## src/rtl/rds_pkg.sv

```systemverilog
// Shared constants, block index encoding and the reference CRC for the RDS group serializer.
package rds_pkg;

  localparam logic [9:0] POLY  = 10'h1B9;
  localparam logic [9:0] OFS_A = 10'h0FC;
  localparam logic [9:0] OFS_B = 10'h198;
  localparam logic [9:0] OFS_C = 10'h168;
  localparam logic [9:0] OFS_D = 10'h1B4;

  typedef enum logic [1:0] {
    BLK_A = 2'd0,
    BLK_B = 2'd1,
    BLK_C = 2'd2,
    BLK_D = 2'd3
  } blk_e;

  typedef enum logic [1:0] {
    ST_IDLE,
    ST_REQ,
    ST_WAIT,
    ST_SEND
  } state_e;

  // Remainder of info(x)*x^10 divided by g(x), shifting the message in MSB first.
  function automatic logic [9:0] crc10(input logic [15:0] info);
    logic [9:0] r;
    logic       fb;
    r = '0;
    for (int i = 15; i >= 0; i--) begin
      fb = r[9] ^ info[i];
      r  = {r[8:0], 1'b0};
      if (fb) r = r ^ POLY;
    end
    return r;
  endfunction

  function automatic logic [9:0] blk_offset(input blk_e b);
    case (b)
      BLK_A:   return OFS_A;
      BLK_B:   return OFS_B;
      BLK_C:   return OFS_C;
      default: return OFS_D;
    endcase
  endfunction

endpackage

```

## src/rtl/rds_crc10.sv

```systemverilog
// Combinational RDS checkword: 10-bit CRC of one info word XORed with the block offset.
module rds_crc10
  import rds_pkg::*;
(
  input  logic [15:0] info,
  input  logic [9:0]  offset,
  output logic [9:0]  check
);

  assign check = crc10(info) ^ offset;

endmodule

```

## src/rtl/rds_group_serializer.sv

```systemverilog
// Serializes four 16-bit RDS info words into a 104-bit group, one bit per bit_tick.
// Define RDS_DIFF_EN to differentially encode bit_out.
module rds_group_serializer
  import rds_pkg::*;
(
  input  logic        clk_25m,
  input  logic        reset_n,
  input  logic        enable,
  input  logic        bit_tick,
  output logic        group_req,
  input  logic        group_ack,
  input  logic [15:0] word_a,
  input  logic [15:0] word_b,
  input  logic [15:0] word_c,
  input  logic [15:0] word_d,
  output logic        bit_out,
  output logic        bit_strobe,
  output logic        group_start,
  output logic        underrun
);

  state_e           state;
  logic [3:0][15:0] in_words;
  logic [3:0][15:0] words_q;
  logic [3:0][15:0] next_q;
  logic             acked;
  blk_e             blk_q;
  logic [4:0]       bit_q;
  logic [25:0]      sh_q;

  logic             hs;
  logic [1:0]       ld_idx;
  logic [15:0]      ld_info;
  logic [9:0]       ld_ofs;
  logic [9:0]       ld_check;
  logic [25:0]      ld_block;
  logic             start_grp;
  logic             send_tick;
  logic             ld_blk;
  logic             last_bit;
  logic             raw_bit;
  logic             coded_bit;

  assign in_words = {word_d, word_c, word_b, word_a};
  assign hs       = group_req & group_ack;

  // A new group always loads block A; words acked on the same tick are used directly.
  always_comb begin
    ld_idx  = 2'd0;
    ld_info = hs ? word_a : words_q[0];
    if (state == ST_SEND) begin
      ld_idx  = 2'(blk_q) + 2'd1;
      ld_info = words_q[ld_idx];
    end
  end

  assign ld_ofs = blk_offset(blk_e'(ld_idx));

  rds_crc10 u_crc (
    .info   (ld_info),
    .offset (ld_ofs),
    .check  (ld_check)
  );

  assign ld_block  = {ld_info, ld_check};
  assign start_grp = bit_tick & ((state == ST_WAIT) | (state == ST_REQ));
  assign send_tick = bit_tick & (state == ST_SEND);
  assign ld_blk    = send_tick & (bit_q == 5'd26);
  assign last_bit  = send_tick & (blk_q == BLK_D) & (bit_q == 5'd25);
  assign raw_bit   = (start_grp | ld_blk) ? ld_block[25] : sh_q[25];

`ifdef RDS_DIFF_EN
  logic d_prev;

  // Differential state runs across group boundaries; only reset clears it.
  always_ff @(posedge clk_25m or negedge reset_n) begin
    if (!reset_n) begin
      d_prev <= 1'b0;
    end else if (start_grp | send_tick) begin
      d_prev <= coded_bit;
    end
  end

  assign coded_bit = raw_bit ^ d_prev;
`else
  assign coded_bit = raw_bit;
`endif

  always_ff @(posedge clk_25m or negedge reset_n) begin
    if (!reset_n) begin
      state       <= ST_IDLE;
      group_req   <= 1'b0;
      bit_out     <= 1'b0;
      bit_strobe  <= 1'b0;
      group_start <= 1'b0;
      underrun    <= 1'b0;
      words_q     <= '0;
      next_q      <= '0;
      acked       <= 1'b0;
      blk_q       <= BLK_A;
      bit_q       <= 5'd0;
      sh_q        <= '0;
    end else begin
      bit_strobe  <= 1'b0;
      group_start <= 1'b0;
      underrun    <= 1'b0;

      if (start_grp | send_tick) begin
        bit_out    <= coded_bit;
        bit_strobe <= 1'b1;
      end

      if (start_grp) begin
        blk_q       <= BLK_A;
        bit_q       <= 5'd1;
        sh_q        <= {ld_block[24:0], 1'b0};
        group_start <= 1'b1;
      end else if (ld_blk) begin
        blk_q <= blk_e'(ld_idx);
        bit_q <= 5'd1;
        sh_q  <= {ld_block[24:0], 1'b0};
      end else if (send_tick) begin
        bit_q <= bit_q + 5'd1;
        sh_q  <= {sh_q[24:0], 1'b0};
      end

      case (state)
        ST_IDLE: begin
          bit_out <= 1'b0;
          if (enable) begin
            state     <= ST_REQ;
            group_req <= 1'b1;
          end
        end
        ST_REQ: begin
          if (hs) begin
            words_q   <= in_words;
            group_req <= 1'b0;
          end else if (bit_tick) begin
            underrun  <= 1'b1;
          end
          if (bit_tick)  state <= ST_SEND;
          else if (hs)   state <= ST_WAIT;
        end
        ST_WAIT: begin
          if (bit_tick) state <= ST_SEND;
        end
        ST_SEND: begin
          // Words acked mid-group are parked so the group on air stays intact.
          if (hs) begin
            next_q    <= in_words;
            acked     <= 1'b1;
            group_req <= 1'b0;
          end
          if (last_bit) begin
            if (acked | hs) words_q <= hs ? in_words : next_q;
            acked <= 1'b0;
            if (!enable) begin
              state     <= ST_IDLE;
              group_req <= 1'b0;
            end else if (acked | hs) begin
              state <= ST_WAIT;
            end else begin
              state     <= ST_REQ;
              group_req <= 1'b1;
            end
          end
        end
        default: state <= ST_IDLE;
      endcase
    end
  end

endmodule

```

## config.mk

```make
export PLATFORM = ihp-sg13g2
export DESIGN_NAME = rds_group_serializer
export DESIGN_NICKNAME = d
export VERILOG_FILES = /design/src/rtl/rds_pkg.sv /design/src/rtl/rds_crc10.sv /design/src/rtl/rds_group_serializer.sv
export SDC_FILE = /design/constraint.sdc
export NUM_CORES = 1
export LEC_CHECK = 0
export BUFFER_PORTS_ARGS = -buffer_cell sg13g2_buf_4
export CAP_MARGIN = 10
export CORE_UTILIZATION = 41
export DETAILED_ROUTE_END_ITERATION = 10
export PLACE_DENSITY = 0.67
export SLEW_MARGIN = 40
export SYNTH_ARGS = -nofsm -noshare
export SYNTH_HDL_FRONTEND = slang
export SYNTH_SLANG_ARGS = --single-unit
```

## constraint.sdc

```tcl
create_clock -name clk_25m -period 3 [get_ports clk_25m]
set_clock_uncertainty 0.2 [all_clocks]
set_input_delay 0.15 -clock clk_25m [delete_from_list [all_inputs] [get_ports clk_25m]]
set_output_delay 0.15 -clock clk_25m [all_outputs]
set_load 0.05 [all_outputs]
```

==> results of run 1 <==
kinds of logic (layout without fill, tap and decap cells):
| group | Yosys count | in the layout |
|---|---|---|
| compound gates | 77 | 77 |
| mux | 245 | 245 |
| buf+inv | 63 | 305 |
| simple gates | 107 | 107 |
| xor+xnor | 71 | 71 |
| flops | 168 | 168 |
placed cells by master, fill, tap and decap left out, types with 4 or more instances in the layout:
master         count
mux2_1           236
dfrbpq_1         168
buf_1             95
buf_4             74
dlygate4sd3_1     69
xnor2_1           50
buf_8             33
nor2_1            31
nand2_1           29
o21ai_1           27
a21oi_1           26
xor2_1            21
inv_1             16
buf_16            16
and2_1            14
a22oi_1           12
a221oi_1          11
mux4_1             8
and3_1             7
nor2b_1            7
nand3_1            5
nand2b_1           4
power by group:
group | switching (uW) | internal [uW] | total (uW)
Sequential | 196 | 3800 | 4000
Combinational | 809 | 1160 | 1970
Clock | 735 | 1590 | 2330
worst paths after layout:
check / endpoint / slack [ps] / depth (start not counted)
hold / removal: sh_q[24] / 90 / 2
setup / recovery: sh_q[5] / 240 / 12
hold reg to reg: sh_q[24] / 90 / 2
min in group asynchronous: next_q[32] / 170 / 2
setup reg to reg: sh_q[5] / 240 / 12
max in group asynchronous: words_q[36] / 1570 / 5
what timing repair did:
item	4_1_cts	5_1_grt
endpoints found under the setup margin	0	0
hold buffers	69	0
resized for setup	0	0
setup buffers	0	0
hold endpoints to repair	146	0
worst max-delay path, delay by kind of cell (launching register included):
family	cells	cell delay [ps]
XOR/XNOR	7	1250
flip-flops	1	240
AO/OA/AOI/OAI	3	470
buffers and inverters	1	260
AND/OR/NAND/NOR	1	210
metal layers:
metal	part of all wire	track usage	vias up
Metal1	-	-	3208
Metal2	0.52	0.173	2822
Metal3	0.46	0.123	53
Metal4	0.020	0.00288	0
Metal5	0	0	-
area by class of cell:
type,instances,area (um^2)
multi-input cells,500,7320
clock inverters,8,43.5
flip-flops and latches,168,8230
repair buffers,240,2910
clock buffers,49,1500
inverters,8,43.5
fillers,1975,18000
state kept, by name (all words and copies together), names as in the netlist, 2 cells and up:
name / count
bit_q: 5
state: 2
sh_q: 25
blk_q: 2
words_q: 64
next_q: 64
through the flow:
stage / std cells / hold slack (ps)
2_1_floorplan: 731 / 47.0
3_5_place_dp: 847 / 79.6
6_report: 973 / 85.6
4_1_cts: 973 / 87.0
5_1_grt: 973 / 109
3_3_place_gp: 847 / 76.7
==> out/qor.yml, run 1 <==
syn_to_final_growth_pct: 24.8
p_per_area_mw_per_mm2: 414
yosys-top-cells-area: "dfrbpq_1, mux2_1, xnor2_1, buf_1, mux4_1"
drc: 0
clock-sinks: 168
startpoint: "group_req"
grt_max_degree: 17
vias: 6083
place.gp.congestion: 0.484
max-slew-margin-rel: 0.829
period_minus_slack_ps: 2760
ir_worst_vdd_uv: 4650
max_stage_delay_ps: 260
synth-seq-area-share: 0.512
dpl-instance-area_mm2: 0.0174
grt_pass1_vias: 6768
slowest_stage: "buf_1"
path_class: "flop to flop"
die_height_um: 233
finalWorstSetupSlack_ps: 239
clk_pin_slew_ps: 30
nWellTaps: 0
synth_top_area_cell: "dfrbpq_1"
violations: "max-fanout violations"
final_nets: 1036
worstPathMaxFanout: 8
vias_per_cell: 6.25
grt_pass1_wl_um: 46100
p_total_uw: 8290
synthTopCellsByCount: "mux2_1, dfrbpq_1, xnor2_1, buf_1, nor2_1"
fin_area_mm2: 0.0200
htree_levels: 5
ys_warn_count: 1
drt-metal2-wl_um: 15500
hold_class: "flop to flop"
synth_top_cell_area_share: 0.512
root_buffer: "buf_8"
grt-ovfl-total: 0
syn_inst: 731
tritoncts: "built"
wl_per_cell_um: 30.4
drt-total-wl_um: 29600
cpMostUsedCell: "xnor2_1"
synth_xor_xnor_area_share: 0.0642
place_hpwl_um: 22400
synth_cell_type_count: 27
tightest_slew_ps: 429
crit_required_ps: 3050
rsz0062_at_grt: "false"
final_hold_viol_count: 0
antenna_left: 0
setup_violations: 0
post-place-ws_ps: 277
synthFlopType: "dfrbpq_1"
cap_violations: 0
synthSimpleGateAreaFrac: 0.0557
synth_area_mm2: 0.0161
die-area_mm2: 0.0543
numPortBuffers: 73
crit_chain: "nand2_1, buf_1, a221oi_1, o21ai_1, xnor2_1, xnor2_1, xnor2_1, xnor2_1, xnor2_1, xnor2_1, xnor2_1, o21ai_1"
status: "complete, but fails checks"
wl_metal3_um: 13500
hold_start: "sh_q[24]"
grt_use_total: 0.0736
rows: 51
core_area_mm2: 0.0380
clock_latency_ps: 380
drt-initial-drc-count: 283
firstDrtPassIters: 4
ios: 74
start_util: 0.422
fmaxAchievable_mhz: 362
cp-end-kind: "flop"
syn_avg_cell_area_um2: 22.0
ys_ff_latch: 168
muxShareOfSynthArea: 0.287
crit_arrival_ps: 2810
drv_fanout: 1
reg2reg_from: "group_req"
power.leakage_uw: 1.30
antennaDiodeCount: 0
cts_buffer_depth: 3
drive_gt1_frac: 0.129
wl_metal4_um: 594
drv_slew: 0
fin_setup_tns_ps: 0
utilization: 0.527
synth_compound_area_frac: 0.0488
finalCritPeriodShare: 0.920
syn_nets: 800
cts_buffers: 49
yosysMostFrequentCell: "mux2_1"
start_kind: "flop"
antenna_found_initial: 0
synth_comb_area_leader: "multiplexers"
die_w_um: 233
Note: power is estimated with default switching activity, not from simulation.
==> inputs of run 2 (changes only) <==
- CORE_MARGIN: default -> 30
- clock period: 3 -> 3.6 ns (I/O delays scaled with it)
==> run 2 against run 1 <==
Sequential power down 17%. Global-route usage down 1.2 points. Critical endpoint unchanged. Wire length up 2.0%. Via count up 0.43%. Register-to-register slack better by 350 ps. Sequential share of layout area up 0.14 points. First-iteration DRC count down 3.9%. The run still ends with max-fanout violations unresolved. Cell area down 0.34%. Final cell count down 1.0%. Largest cell class unchanged.
==> out/qor.yml, run 2 (same netlist as run 1, synthesis figures left out) <==
status: "complete, but fails checks"  # unchanged
violations: "max-fanout violations"  # unchanged
cp-end-kind: "flop"  # unchanged
final_hold_viol_count: 0  # unchanged
antennaDiodeCount: 0  # unchanged
pwr-share-clk: 0.281  # about the same
place_inst: 836  # was 847
path_class: "input pin to flop"  # was flop to flop
ir_worst_vdd_uv: 4690  # was 4650 uV
syn_to_final_growth_pct: 24.4  # was 24.8%
slowest_stage: "dlygate4sd3_1"  # was buf_1
place_hpwl_um: 23100  # was 22,400 um
grt_max_degree: 17  # unchanged
max_stage_delay_ps: 380  # was 260 ps
top_regs: "next_q: 64 flops, words_q: 64 flops, sh_q: 25 flops"  # unchanged
internal_power_uw: 5450  # was 6550 uW
firstDrtPassIters: 4  # unchanged
r2r_setup_slack_ps: 590  # was 240 ps
fmaxAchievable_mhz: 331
r2r_end: "sh_q[5]"  # unchanged
max-slew-margin-rel: 0.795  # was 0.829
p_per_area_mw_per_mm2: 345  # was 414 mW/mm^2
tritoncts: "built"  # unchanged
cts_resized: 0  # unchanged
switchingPower_uw: 1450  # was 1740 uW
vias: 6109  # was 6,083
finalCritPeriodShare: 0.839
worstPathMaxFanout: 8  # unchanged
wl_per_cell_um: 31.3  # was 30.4 um
drv_slew: 0  # unchanged
fillers: 2044  # was 1,975
crit_required_ps: 3650  # was 3050 ps
place.gp.congestion: 0.501  # was 0.484
power.leakage_uw: 1.34  # was 1.30 uW
clock-sinks: 168  # unchanged
hold_class: "flop to flop"  # unchanged
grt_pass1_wl_um: 47000  # was 46,100 um
hold_start: "sh_q[1]"  # was sh_q[24]
post_layout_nonfiller_instances: 963  # was 973
root_buffer: "buf_8"  # unchanged
die_height_um: 258  # was 233 um
reg2reg_from: "blk_q[1]"  # was group_req
cts_buffer_depth: 3  # unchanged
hold_end: "sh_q[1]"  # was sh_q[24]
tightest_slew_ps: 514  # was 429 ps
grt-ovfl-total: 0  # unchanged
drc: 0  # unchanged
fin_area_mm2: 0.0200  # about the same
rsz0062_at_grt: "false"  # unchanged
setup_violations: 0  # unchanged
vias_per_cell: 6.34  # was 6.25
die-area_mm2: 0.0665  # was 0.0543 mm^2
core_area_mm2: 0.0388  # was 0.0380 mm^2
drt-total-wl_um: 30200  # was 29,600 um
p_sw_frac: 0.210  # about the same
crit_buf_inv: 4  # was 1
reg2regPathDepth: 13  # was 12
crit_chain: "dlygate4sd3_1, buf_4, nand2_1, buf_1, buf_1, a221oi_1, o21ai_1, xnor2_1, xnor2_1, xnor2_1, xnor2_1, xnor2_1, xnor2_1, xnor2_1, o21ai_1"  # was nand2_1, buf_1, a221oi_1, o21ai_1, xnor2_1, xnor2_1, xnor2_1, xnor2_1, xnor2_1, xnor2_1, xnor2_1, o21ai_1
drt-initial-drc-count: 272  # was 283
grt_pass1_vias: 6835  # was 6,768
drive_gt1_frac: 0.131  # was 0.129
grt_use_total: 0.0615  # was 0.0736
crit_arrival_ps: 3070  # was 2810 ps
final_common_cell: "mux2_1"  # unchanged
htree_levels: 5  # unchanged
clock_latency_ps: 380  # about the same
start_kind: "input pin"  # was flop
mostFrequentLayoutCells: "mux2_1, dfrbpq_1, buf_1"  # unchanged
period_minus_slack_ps: 3020
start_util: 0.414  # was 0.422
cap_violations: 0  # unchanged
path_delay_family: "XOR/XNOR gates"  # unchanged
drv_fanout: 1  # unchanged
hold_depth: 2  # unchanged
post_cts.repair.setup_buffers: 0  # unchanged
fin_setup_tns_ps: 0  # unchanged
antenna_left: 0  # unchanged
antenna_found_initial: 0  # unchanged
cts_buffers: 49  # unchanged
clk_pin_slew_ps: 30  # about the same
dpl-instance-area_mm2: 0.0173  # was 0.0174 mm^2
wl_metal3_um: 13700  # was 13,500 um
nWellTaps: 0  # unchanged
wl_metal4_um: 901  # was 594 um
die_w_um: 258  # was 233 um
rows: 52  # was 51
p_total_uw: 6900  # was 8290 uW
final_nets: 1026  # was 1,036
ios: 74  # unchanged
numPortBuffers: 73  # unchanged
cpMostUsedCell: "xnor2_1"  # unchanged
p_seq_frac: 0.483  # was 0.482
power_frac_comb: 0.237  # about the same
drt-metal2-wl_um: 15500  # about the same
run 2: cell count changes in the layout (fill, tap and decap cells not counted), sizes merged:
cell | previous run | this run
buf | 220 | 209
dlygate4sd3 | 69 | 70
run 2: worst max-delay path by stage:
stage	end	slack, ps	cells past startpoint	startpoint
finish	sh_q[5]	580	15	group_ack
global route	sh_q[4]	300	13	blk_q[1]
CTS	sh_q[5]	620	13	group_req
detailed placement	sh_q[5]	620	13	group_req
global placement	sh_q[5]	690	14	group_ack
floorplan	sh_q[5]	1060	13	group_req
run 2: metal layers:
metal   vias up  share of wire  global-route usage
Metal1     3189              -                   -
Metal2     2831           0.52               0.147
Metal3       89           0.45               0.102
Metal4        0          0.030             0.00157
Metal5        -              0                   0
run 2: cell type report:
cell class              instances  area [um^2]  area share
clock inverters                 8         43.5     0.00218
inverters                       8         43.5     0.00218
multi-input cells             500         7320       0.366
clock buffers                  49         1500      0.0753
flip-flops and latches        168         8230       0.412
repair buffers                230         2840       0.142
run 2: metrics by stage:
step           hold slack, ps  worst slack, ps  utilization
3_5_place_dp             78.4              621        0.446
6_report                 84.8              581        0.515
3_3_place_gp             75.2              689        0.446
5_1_grt                   106              296        0.515
4_1_cts                  85.5              616        0.515
2_1_floorplan            60.4             1060            -
run 2: power by group through the flow:
| stage | Combinational, uW | Sequential [uW] | Clock (uW) |
|---|---|---|---|
| CTS | 1650 | 3330 | 1960 |
| detailed placement | 1590 | 3350 | 0 |
| global route | 1790 | 3360 | 2040 |
| global placement | 1570 | 3340 | 0 |
| floorplan | 1280 | 3310 | 0 |
| finish | 1630 | 3330 | 1940 |
run 2: worst register-to-register path, stage by stage, from the launching register on:
cell and delay [ps]:
dfrbpq_1 210, buf_1 180, buf_1 200, nor2b_1 70, mux2_1 130, a221oi_1 370, xnor2_1 290, xnor2_1 200
xnor2_1 220, xnor2_1 180, xnor2_1 210, xnor2_1 210, xnor2_1 130, o21ai_1 90
run 2: timing repair:
action | in CTS | in global routing
hold buffers | 70 | 0
endpoints found under the setup margin | 0 | 0
endpoints found under the hold margin | 147 | 0
==> inputs of run 3 (changes only) <==
- ABC_AREA: default -> 1
- clock period: 3.6 -> 2.9 ns (I/O delays scaled with it)
==> run 3 against run 2 <==
The run ends with max-fanout violations, negative setup slack unresolved. Synthesized cell count is 75% higher. Register-to-register slack worse by 620 ps. First-iteration DRC count is 78% higher. Wire length is 32% higher. Non-clock buffer count is 137 higher. Sequential share of layout area is 5.3 points lower. Worst setup slack worse by 630 ps. Clock-buffer cell count stayed put. Area after synthesis is 11% higher. Critical path depth is 17 higher. Via count is 58% higher. Critical endpoint is now sh_q[20].
==> out/qor.yml, run 3 <==
status: "complete, but fails checks"  # unchanged
violations: "max-fanout violations, negative setup slack"  # was max-fanout violations
cp-end-kind: "flop"  # unchanged
grt-ovfl-total: 0  # unchanged
rsz0062_at_grt: "true"  # was false
finalWorstSetupSlack_ps: -50.2  # was 581 ps
synth_top_area_cell: "dfrbpq_1"  # unchanged
ios: 74  # unchanged
synthFlopType: "dfrbpq_1"  # unchanged
finalCritPeriodShare: 1.02
drt-metal2-wl_um: 21100  # was 15,500 um
synth-seq-area-share: 0.462  # was 0.512
cpMostUsedCell: "buf_1"  # was xnor2_1
cts_buffer_depth: 3  # unchanged
final_nets: 1692  # was 1,026
start_kind: "input pin"  # unchanged
firstDrtPassIters: 4  # unchanged
crit_required_ps: 2960  # was 3650 ps
utilization: 0.531  # was 0.515
grt_pass1_wl_um: 60100  # was 47,000 um
max_stage_delay_ps: 360  # was 380 ps
tightest_slew_ps: 352  # was 514 ps
period_minus_slack_ps: 2950
drt-initial-drc-count: 483  # was 272
yosys-top-cells-area: "dfrbpq_1, o21ai_1, nand2_1, a21oi_1, inv_1"  # was dfrbpq_1, mux2_1, xnor2_1, buf_1, mux4_1
top_regs: "next_q: 64 flops, words_q: 64 flops, sh_q: 25 flops"  # unchanged
yosysMostFrequentCell: "o21ai_1"  # was mux2_1
path_delay_family: "buffers and inverters"  # was XOR/XNOR gates
crit_arrival_ps: 3010  # was 3070 ps
antennaDiodeCount: 0  # unchanged
wl_per_cell_um: 24.5  # was 31.3 um
antenna_found_initial: 0  # unchanged
start_util: 0.413  # was 0.414
grt_use_total: 0.0698  # was 0.0615
clock_latency_ps: 370  # was 380 ps
post-place-ws_ps: -88.1  # was 621 ps
syn_nets: 1348  # was 800
antenna_left: 0  # unchanged
nWellTaps: 0  # unchanged
vias_per_cell: 5.94  # was 6.34
core_area_mm2: 0.0432  # was 0.0388 mm^2
syn_inst: 1279  # was 731
ys_warn_count: 1  # unchanged
die_w_um: 269  # was 258 um
synth_top_cell_area_share: 0.462  # was 0.512
hold_class: "flop to flop"  # unchanged
wl_metal3_um: 17000  # was 13,700 um
grt_max_degree: 17  # unchanged
drive_gt1_frac: 0.152  # was 0.131
drc: 0  # unchanged
slowest_stage: "dlygate4sd3_1"  # unchanged
final_common_cell: "o21ai_1"  # was mux2_1
drt-total-wl_um: 39900  # was 30,200 um
place_hpwl_um: 29900  # was 23,100 um
worstPathMaxFanout: 8  # unchanged
drv_slew: 0  # unchanged
crit_buf_inv: 26  # was 4
ys_ff_latch: 168  # unchanged
numPortBuffers: 73  # unchanged
syn_to_final_growth_pct: 28.8  # was 24.4%
die-area_mm2: 0.0721  # was 0.0665 mm^2
cap_violations: 0  # unchanged
cts_buffers: 49  # unchanged
die_height_um: 269  # was 258 um
clock-sinks: 168  # unchanged
place.gp.congestion: 0.504  # was 0.501
mostFrequentLayoutCells: "o21ai_1, buf_1, dfrbpq_1"  # was mux2_1, dfrbpq_1, buf_1
setup_violations: 1  # was 0
grt_pass1_vias: 9345  # was 6,835
synthTopCellsByCount: "o21ai_1, nand2_1, dfrbpq_1, inv_1, a21oi_1"  # was mux2_1, dfrbpq_1, xnor2_1, buf_1, nor2_1
drv_fanout: 1  # unchanged
final_hold_viol_count: 0  # unchanged
htree_levels: 5  # unchanged
fmaxAchievable_mhz: 339
max-slew-margin-rel: 0.860  # was 0.795
root_buffer: "buf_8"  # unchanged
clk_pin_slew_ps: 30  # about the same
synth_area_mm2: 0.0178  # was 0.0161 mm^2
wl_metal4_um: 1730  # was 901 um
rows: 55  # was 52
vias: 9682  # was 6,109
path_class: "input pin to flop"  # unchanged
synth_cell_type_count: 32  # was 27
syn_avg_cell_area_um2: 13.9  # was 22.0 um^2
tritoncts: "built"  # unchanged
==> run 3: changes by cell type in the layout (fill, tap and decap cells not counted), moves of 67 or more <==
cell	before	now
a21oi_1	26	137
buf_1	84	195
inv_1	16	147
mux2_1	236	9
nand2_1	29	151
nand2_2	0	67
nor2_1	31	103
o21ai_1	27	211
==> run 3: per-layer routing <==
metal | track usage | share of wire
Metal2 | 0.172 | 0.53
Metal3 | 0.112 | 0.43
Metal4 | 0.000951 | 0.043
Metal5 | 0 | 0
==> run 3: metrics by stage <==
step / area [um^2] / instances / hold slack [ps] / TNS, ps
3_3_place_gp: 19500 / 1436 / 78.7 / 0
5_1_grt: 23000 / 1629 / 101 / -1060
3_5_place_dp: 19500 / 1438 / 80.6 / -298
6_report: 23000 / 1629 / 87.6 / -50.2
2_1_floorplan: 17800 / 1279 / 42.0 / 0
4_1_cts: 22200 / 1567 / 89.0 / 0
==> run 3: final timing paths <==
path	depth (start not counted)	slack, ps	startpoint	endpoint
max in group asynchronous	6	1480	reset_n	state[0]
setup / recovery	32	-50	group_ack	sh_q[20]
hold reg to reg	2	90	sh_q[11]	sh_q[11]
hold / removal	2	90	sh_q[11]	sh_q[11]
min in group asynchronous	2	150	reset_n	next_q[18]
setup reg to reg	30	-30	group_req	sh_q[20]
==> run 3: tightest hold or removal path, delay by kind of cell (launching register included) <==
family,cells,cell delay [ps]
flops,1,180
simple gates,1,40
compound gates,1,40
==> run 3: what timing repair did <==
action                                  in CTS  in global routing
endpoints found under the setup margin       6                 10
pin swaps                                    2                 45
resized for setup                            5                 64
hold buffers                                69                  0
setup buffers                                3                 62
hold endpoints to repair                   155                  0
==> run 3: logic make-up after synthesis <==
logic type,synth area share
muxes,0.00916
xor gates and xnor gates,0.0415
buffers and inverters,0.0828
and+or+nand+nor,0.211
AOI/OAI and AO/OA,0.194
DFF,0.462
==> run 3: final cells by class <==
cell class              count  area [um^2]
fillers                  2416        20300
inverters                 144          807
flip-flops and latches    168         8240
repair buffers            367         4080
clock inverters             8         43.5
clock buffers              49         1500
multi-input cells         893         8290
Power of run 3 is left out: the tool's default activity adds up to more than one toggle a clock period on the data nets, which glitch-free logic cannot reach.
